### config.mk
export PLATFORM = asap7
export DESIGN_NAME = recon_sum_4x4
export DESIGN_NICKNAME = d
export VERILOG_FILES = /design/src/rtl/recon_pkg.sv /design/src/rtl/recon_clip_add.sv /design/src/rtl/recon_sum_4x4.sv
export SDC_FILE = /design/constraint.sdc
export NUM_CORES = 1
export LEC_CHECK = 0
export BUFFER_PORTS_ARGS = -buffer_cell BUFx2_ASAP7_75t_R
export CAP_MARGIN = 0
export CORE_MARGIN = 1
export CORE_UTILIZATION = 52
export CORNER = WC
export DETAILED_ROUTE_END_ITERATION = 8
export HOLD_SLACK_MARGIN = 3.0
export PLACE_DENSITY = 0.9
export SYNTH_ARGS = -nofsm -noshare
export SYNTH_HDL_FRONTEND = slang
export SYNTH_HIERARCHICAL = 1
export SYNTH_MINIMUM_KEEP_SIZE = 0
export SYNTH_SLANG_ARGS = --single-unit
### constraint.sdc
# times in ps, capacitances in fF
create_clock -name clk -period 730 [get_ports clk]
set_input_delay 146 -clock clk [delete_from_list [all_inputs] [get_ports clk]]
set_output_delay 146 -clock clk [all_outputs]
set_load 2 [all_outputs]
### src/rtl/recon_pkg.sv
// Shared constants and state encoding for the 4x4 reconstruction stage.
package recon_pkg;

  localparam int PIX_W   = 8;    // unsigned prediction / output pixel width
  localparam int RES_W   = 9;    // signed residual width from the residual decoder
  localparam int TAG_W   = 5;    // block tag: luma 0-15, chroma 16-23
  localparam int PIX_MAX = 255;  // upper clip bound for 8-bit pixels

  typedef enum logic {
    ST_IDLE = 1'b0,
    ST_OUT  = 1'b1
  } state_t;

endpackage

### src/rtl/recon_clip_add.sv
// One-sample reconstruction: unsigned prediction plus signed residual,
// clipped to [0, PIX_MAX], with a flag raised whenever clipping occurred.
module recon_clip_add #(
  parameter int PIX_W   = recon_pkg::PIX_W,
  parameter int RES_W   = recon_pkg::RES_W,
  parameter int PIX_MAX = recon_pkg::PIX_MAX
) (
  input  logic [PIX_W-1:0]        pred,
  input  logic signed [RES_W-1:0] res,
  output logic [PIX_W-1:0]        pix,
  output logic                    clipped
);

  // One bit wider than the wider operand, so the sum can never overflow.
  localparam int SUM_W = ((PIX_W + 1 > RES_W) ? PIX_W + 1 : RES_W) + 1;
  localparam logic signed [SUM_W-1:0] MAX_S = SUM_W'(PIX_MAX);

  logic signed [SUM_W-1:0] sum;

  // Extend both operands to the common signed width, add, then clip.
  always_comb begin
    // NOTE: combinational logic uses blocking '=' and assigns every output a
    // default before any branch, so no path can leave a latch behind.
    sum     = $signed({{(SUM_W - PIX_W){1'b0}}, pred})
            + $signed({{(SUM_W - RES_W){res[RES_W-1]}}, res});
    pix     = sum[PIX_W-1:0];
    clipped = 1'b0;
    if (sum < 0) begin
      pix     = '0;
      clipped = 1'b1;
    end else if (sum > MAX_S) begin
      pix     = PIX_W'(PIX_MAX);
      clipped = 1'b1;
    end
  end

endmodule

### src/rtl/recon_sum_4x4.sv
// recon_sum_4x4: holds a 4x4 residual block and a 4x4 prediction block
// (either order, or together), then streams pred+res clipped rows out,
// one row per enabled cycle, tagged with the residual's block index.
// Optional build macro RECON_SAT_COUNT_EN adds a saturating count
// (sat_count) of clipped output samples.
module recon_sum_4x4 #(
  parameter int PIX_W = recon_pkg::PIX_W,
  parameter int RES_W = recon_pkg::RES_W
) (
  input  logic                          clk,
  input  logic                          rst_n,
  input  logic                          ena,
  input  logic                          residual_valid,
  input  logic [16*RES_W-1:0]           residual_flat,
  input  logic [recon_pkg::TAG_W-1:0]   blk_idx_in,
  output logic                          res_ready,
  input  logic                          pred_valid,
  input  logic [16*PIX_W-1:0]           pred_flat,
  output logic                          pred_ready,
  output logic                          sum_row_valid,
  output logic [1:0]                    sum_row_idx,
  output logic [4*PIX_W-1:0]            sum_row,
  output logic [recon_pkg::TAG_W-1:0]   sum_blk_idx,
  output logic                          done,
  output logic                          busy
`ifdef RECON_SAT_COUNT_EN
  ,
  output logic [15:0]                   sat_count
`endif
);

  import recon_pkg::*;

  state_t               state;
  logic [1:0]           row_cnt;
  logic                 res_held;
  logic                 pred_held;
  logic [16*RES_W-1:0]  res_q;
  logic [16*PIX_W-1:0]  pred_q;
  logic [TAG_W-1:0]     tag_q;
  logic                 res_take;
  logic                 pred_take;
  logic [4*PIX_W-1:0]   row_pix;
  logic [3:0]           row_clip;

  assign res_ready  = (state == ST_IDLE) && !res_held;
  assign pred_ready = (state == ST_IDLE) && !pred_held;
  assign busy       = res_held || pred_held || (state == ST_OUT);

  assign res_take  = ena && residual_valid && res_ready;
  assign pred_take = ena && pred_valid && pred_ready;

  // Capture block data; the held flags say whether it is meaningful.
  // NOTE: the block buffers carry no reset: they are only read while the
  // matching held flag (which is reset) is set, so resetting them buys nothing.
  always_ff @(posedge clk) begin
    if (res_take) begin
      res_q <= residual_flat;
      tag_q <= blk_idx_in;
    end
    if (pred_take) begin
      pred_q <= pred_flat;
    end
  end

  // Four adders work on the row selected by row_cnt.
  for (genvar c = 0; c < 4; c++) begin : g_col
    recon_clip_add #(
      .PIX_W   (PIX_W),
      .RES_W   (RES_W),
      .PIX_MAX ((1 << PIX_W) - 1)
    ) u_clip (
      .pred    (pred_q[PIX_W*(4*int'(row_cnt) + c) +: PIX_W]),
      .res     ($signed(res_q[RES_W*(4*int'(row_cnt) + c) +: RES_W])),
      .pix     (row_pix[PIX_W*c +: PIX_W]),
      .clipped (row_clip[c])
    );
  end

  // Control FSM with registered row outputs; everything freezes when ena is low.
  always_ff @(posedge clk or negedge rst_n) begin
    if (!rst_n) begin
      state         <= ST_IDLE;
      row_cnt       <= 2'd0;
      res_held      <= 1'b0;
      pred_held     <= 1'b0;
      sum_row_valid <= 1'b0;
      sum_row_idx   <= 2'd0;
      sum_row       <= '0;
      sum_blk_idx   <= '0;
      done          <= 1'b0;
    end else if (ena) begin
      case (state)
        ST_IDLE: begin
          sum_row_valid <= 1'b0;
          done          <= 1'b0;
          if (res_take)  res_held  <= 1'b1;
          if (pred_take) pred_held <= 1'b1;
          if ((res_held || res_take) && (pred_held || pred_take)) begin
            state   <= ST_OUT;
            row_cnt <= 2'd0;
          end
        end
        ST_OUT: begin
          sum_row_valid <= 1'b1;
          sum_row_idx   <= row_cnt;
          sum_row       <= row_pix;
          sum_blk_idx   <= tag_q;
          done          <= (row_cnt == 2'd3);
          row_cnt       <= row_cnt + 2'd1;
          if (row_cnt == 2'd3) begin
            res_held  <= 1'b0;
            pred_held <= 1'b0;
            state     <= ST_IDLE;
          end
        end
        default: state <= ST_IDLE;
      endcase
    end
  end

`ifdef RECON_SAT_COUNT_EN
  logic [2:0]  clip_cnt;
  logic [16:0] sat_sum;

  // Number of clipped samples in the row about to be registered.
  always_comb begin
    clip_cnt = 3'd0;
    for (int c = 0; c < 4; c++) begin
      clip_cnt = clip_cnt + 3'(row_clip[c]);
    end
    sat_sum = {1'b0, sat_count} + 17'(clip_cnt);
  end

  // Saturating clip counter, advanced on every row-output edge.
  always_ff @(posedge clk or negedge rst_n) begin
    if (!rst_n) begin
      sat_count <= 16'd0;
    end else if (ena && (state == ST_OUT)) begin
      sat_count <= sat_sum[16] ? 16'hFFFF : sat_sum[15:0];
    end
  end
`else
  logic unused_clip;
  assign unused_clip = ^row_clip;
`endif

endmodule
; After elaboration in Yosys (flattened, before gate mapping)
; Cells that the tools add are included.
[totals]
out_inout_bits = 44
elab_cells = 83
ff_bits = 323
[classes]
reduce_logical = 17
multipliers = 4
n_eq_ne = 5
mux = 20
n_addsub = 8
bitwise_logic = 1
order_cmp = 8
shift = 8
[ops]
columns = op, n
row1 = 144-bit by 10-bit indexed part select with 9-bit output, 3
row2 = 128-bit by 32-bit indexed part select with 8-bit output, 3
row3 = 144-bit by 9-bit indexed part select with 9-bit output, 1
row4 = 128-bit by 8-bit indexed part select with 8-bit output, 1
row5 = 8-bit 2-to-1 mux, 8
row6 = 9-bit by 9-bit adder with 10-bit output, 4
row7 = 10-bit by 9-bit greater-than comparator with 1-bit output (second input constant), 4
row8 = 10-bit by 1-bit < comparator with 1-bit output (second input constant), 4
row9 = 4-bit by 5-bit multiplier with 9-bit output (first input constant), 3
row10 = 4-bit by 2-bit adder with 5-bit output (second input constant), 2
row11 = 1-bit case mux with 2 select lines, 5
row12 = 1-bit logical AND, 7
row13 = 4-bit by 2-bit multiplier with 6-bit output (first input constant), 1
row14 = 3-bit AND reduction, 2
row15 = 4-bit by 1-bit adder with 5-bit output (second input constant), 1
row16 = 1-bit 2-to-1 mux, 5
row17 = 1-bit logical OR, 4
row18 = 2-bit by 1-bit inequality test with 1-bit output (second input constant), 2
row19 = 2-bit inequality test (second input constant), 2
row20 = 2-bit case mux with 2 select lines, 1
row21 = 2-bit AND reduction, 2
row22 = 2-bit by 1-bit adder with 2-bit output (second input constant), 1
row23 = 2-bit == test (second input constant), 1
row24 = 1-bit zero test, 2
row25 = other kinds (2), 2

; Longest topological paths before layout
[logic_depth]
word_depth = 7
ltp_mapped = 16

; Cells and area by module
; The synthesis kept the hierarchy.
[modules_own_cells]
columns = module, area_per_inst_um2, instances, cells_per_inst
row1 = recon_sum_4x4, 207.065, 1, 1551
row2 = recon_clip_add, 7.217, 4, 59

; Least setup slack after synthesis
; OpenSTA, ideal clock, no wires.
[synth_path]
path_type = register to register
start = register row_cnt[0]
end = register sum_row[23]
setup_time_ps = 34.8
path_slack_ps = 1.5
n_path_buf = 4
stages_incl_launch_ff = 17
arrival_time_ps = 693.8
synth_period_minus_slack_ps = 728.5
path_cell_list = DFFASRHQNx1 BUFx3 INVx1 BUFx3 BUFx3 OAI21x1 AO21x1 NAND2x1 FAx1 MAJx2 MAJx2 AO211x2 AND3x1 BUFx6f OA31x2 AND3x1 AO21x1
[synth_via]
elab_chain_len = 7
word_cells_on_any_way = 9
classes_between = 2 x add/sub / 1 x mul / 2 x order compare / 2 x shift / 2 x mux
[synth_rtl]
columns = item, line_no
row1 = from (decl), recon_sum_4x4.sv:35  ; logic [1:0] row_cnt;
row2 = from (signal assigned), recon_sum_4x4.sv:110  ; row_cnt <= row_cnt + 2'd1;
row3 = 4-bit by 2-bit adder with 5-bit output (*), "recon_sum_4x4.sv:73, recon_sum_4x4.sv:74"
row4 = 4-bit by 5-bit multiplier with 9-bit output, recon_sum_4x4.sv:74  ; .res ($signed(res_q[RES_W*(4*int'(row_cnt) + c) +: RES_W])),
row5 = 144-bit by 10-bit indexed part select with 9-bit output, recon_sum_4x4.sv:74
row6 = 9-bit by 9-bit adder with 10-bit output (*), recon_clip_add.sv:25  ; + $signed({{(SUM_W - RES_W){res[RES_W-1]}}, res});
row7 = 10-bit by 9-bit greater-than comparator with 1-bit output, recon_clip_add.sv:31  ; end else if (sum > MAX_S) begin
row8 = 8-bit 2-to-1 mux, recon_clip_add.sv:31
row9 = 8-bit 2-to-1 mux (*), recon_clip_add.sv:28  ; if (sum < 0) begin
row10 = via row_pix[23], recon_sum_4x4.sv:43  ; logic [4*PIX_W-1:0] row_pix;
row11 = to (signal assigned), recon_sum_4x4.sv:107  ; sum_row <= row_pix;
row12 = to (decl), recon_sum_4x4.sv:22  ; output logic [4*PIX_W-1:0] sum_row,
; The timed path passes the listed nets; every way through them passes the cells marked *.
; A chain may end at the register's enable or synchronous reset.

; Final worst setup path
[layout_path]
start = register row_cnt[1]
end = register sum_row[6]
[layout_via]
elab_chain_len = 6
word_cells_on_any_way = 8
classes_between = 1 x add/sub / 1 x mul / 2 x order compare / 2 x shift / 2 x mux
[layout_rtl]
columns = item, line_no
row1 = 4-bit by 2-bit multiplier with 6-bit output, recon_sum_4x4.sv:74
row2 = 144-bit by 9-bit indexed part select with 9-bit output, recon_sum_4x4.sv:74
row3 = 9-bit by 9-bit adder with 10-bit output (*), recon_clip_add.sv:25
row4 = 10-bit by 9-bit greater-than comparator with 1-bit output, recon_clip_add.sv:31
row5 = 8-bit 2-to-1 mux, recon_clip_add.sv:31
row6 = 8-bit 2-to-1 mux (*), recon_clip_add.sv:28
row7 = via row_pix[6], recon_sum_4x4.sv:43
; Marks and branches as above.

==> impl_metrics.tcl <==
set metrics [dict create \
    status "finished clean" \
    cts_tree "built" \
    grt_pass1_wl_um 8030 \
    tightest_slew_ps 246 \
    clk_pin_slew_ps 23 \
    die_area_um2 541 \
    htree_levels 2 \
    clock-skew-final_ps 11.2 \
    setup-violations-final 0 \
    path_class "reg -> reg" \
    dp_cells 2266 \
    fp.dieW_um 23.3 \
    syn_area_per_cell_um2 0.132 \
    route.detailed.drc 0 \
    grt_start_max_net_pins 58 \
    setup_tns_ps 0 \
    critPathArrivalTime_ps 830 \
    grt_overflow 0 \
    ant_nets 0 \
    grtUsageTotal_pct 11.6 \
    stdcell_area_um2 270 \
    r2r_slack_ps 14 \
    min_path_cells 2 \
    hold_violations 0 \
    cts_buffer_depth 3 \
    post-route-period-util_pct 98.0 \
    num_vias 16388 \
    area_growth_pct 15.1 \
    fmax_mhz 1400 \
    place_congestion 0.561 \
    diodes 0 \
    period_minus_slack_ps 716 \
    dieHeight_um 23.3 \
    drive_above_1_share_pct 35.1 \
    placed_cell_area_um2 260 \
    hold_buffers 0 \
    routed_wirelength_um 5170 \
    cts_buffers 41 \
    viasPerCell 7.00 \
    io_pins 326 \
    crit_required_ps 844 \
    cp-end-kind "flop" \
    cts.sinks 323 \
    dr.pass1.iters 4 \
    drtIter0Drc 431 \
    dp_hpwl_um 4010 \
    wl_per_cell_um 2.21 \
    r2r.worst_path.cells 14 \
    core_area_um2 447 \
    crit_path_start_kind "flop" \
    start_util_pct 52.6 \
    syn_area_um2 235 \
    finalMaxSlewViolations 0 \
    synthCells 1779 \
    clock_latency_ps 148 \
    relSlewSlack_pct 23.2 \
    cap_violations 0 \
    cp_max_fo 34 \
    cts-root-buf "BUFx4" \
    instances_no_fill 2340 \
    yosysWarnings 36 \
    io_buffers 325 \
    num_rows 78 \
    grt_pass1_vias 16288 \
    min_path_type "in -> reg" \
    finalNetCount 2441 \
]
layer usage:
metal	part of all wire, %	routed length [um]	GRT usage [%]
M7	0	0	0
M5	4.9	253	3.39
M3	53	2730	26.0
M2	32	1660	22.9
M4	10	527	3.63
M6	0	0	0
sequential cells by signal, summed over array words and instances (netlist names):
name,cells
sum_row,32
res_held,1
res_q,144
row_cnt,2
pred_held,1
tag_q,5
state,1
done,1
sum_blk_idx,5
sum_row_idx,2
sum_row_valid,1
pred_q,128
critical path, stage by stage, from the launching register on:
cell and delay [ps]:
DFFASRHQNx1 104, INVx3 23, BUFx6f 39, OA211x2 75
AO21x1 48, NAND2x1 32, FAx1 40, MAJx2 52
MAJx2 46, BUFx2 34, AO21x1 36, XNOR2x2 44
OA21x2 30, AND3x1 36, AO21x1 26
final cells by class:
cell class	instances	area, um2
clock buffer	68	10.1
clock inverter	4	0.292
fill	2081	176
inverter	127	5.66
multi-input combinational	1204	118
sequential	323	98.2
tap	156	4.55
tie	46	2.01
timing repair buffer	412	31.4
through the flow:
step | hold slack, ps | setup WS (ps) | util, %
global placement | 83.4 | 16.1 | 58.1
floorplan | 79.9 | 8.50 | -
finish | 29.1 | 14.5 | 60.5
CTS | 20.4 | 4.41 | 60.4
detailed placement | 85.3 | 10.5 | 58.1
global route | 11.2 | -2.90 | 60.5
cells in the final DEF (no fill, tap or decap), types with 12 or more instances in the layout:
cell type / n
BUFx6f: 12
OR2x2: 76
OAI21x1: 70
AND2x2: 17
AO21x1: 419
XNOR2x2: 20
BUFx8: 38
DFFHQNx1: 277
OA211x2: 72
TIEHIx1: 46
NAND2x1: 74
AND3x1: 45
DFFASRHQNx1: 46
BUFx2: 391
MAJx2: 24
NOR2x1: 281
INVx1: 124
OA21x2: 26
XOR2x2: 20
BUFx3: 12
BUFx4f: 13
path summary, 6_finish.rpt:
| check | end | start |
|---|---|---|
| worst max-delay path | sum_row[6] | row_cnt[1] |
| worst min-delay path | res_q[74] | residual_flat[74] |
| worst max register to register | sum_row[6] | row_cnt[1] |
| worst min register to register | done | done |
| max in group asynchronous | done | rst_n |
| min in group asynchronous | sum_row[27] | rst_n |
repair_timing:
| action | CTS | global route |
|---|---|---|
| gates resized for setup | 0 | 10 |
| endpoints found under the hold margin | 0 | 0 |
| endpoints found under the setup margin | 0 | 25 |
| setup buffers | 0 | 2 |
Power is not shown: default switching activity piles up to over one toggle a cycle in this logic, so the estimate is an artifact.
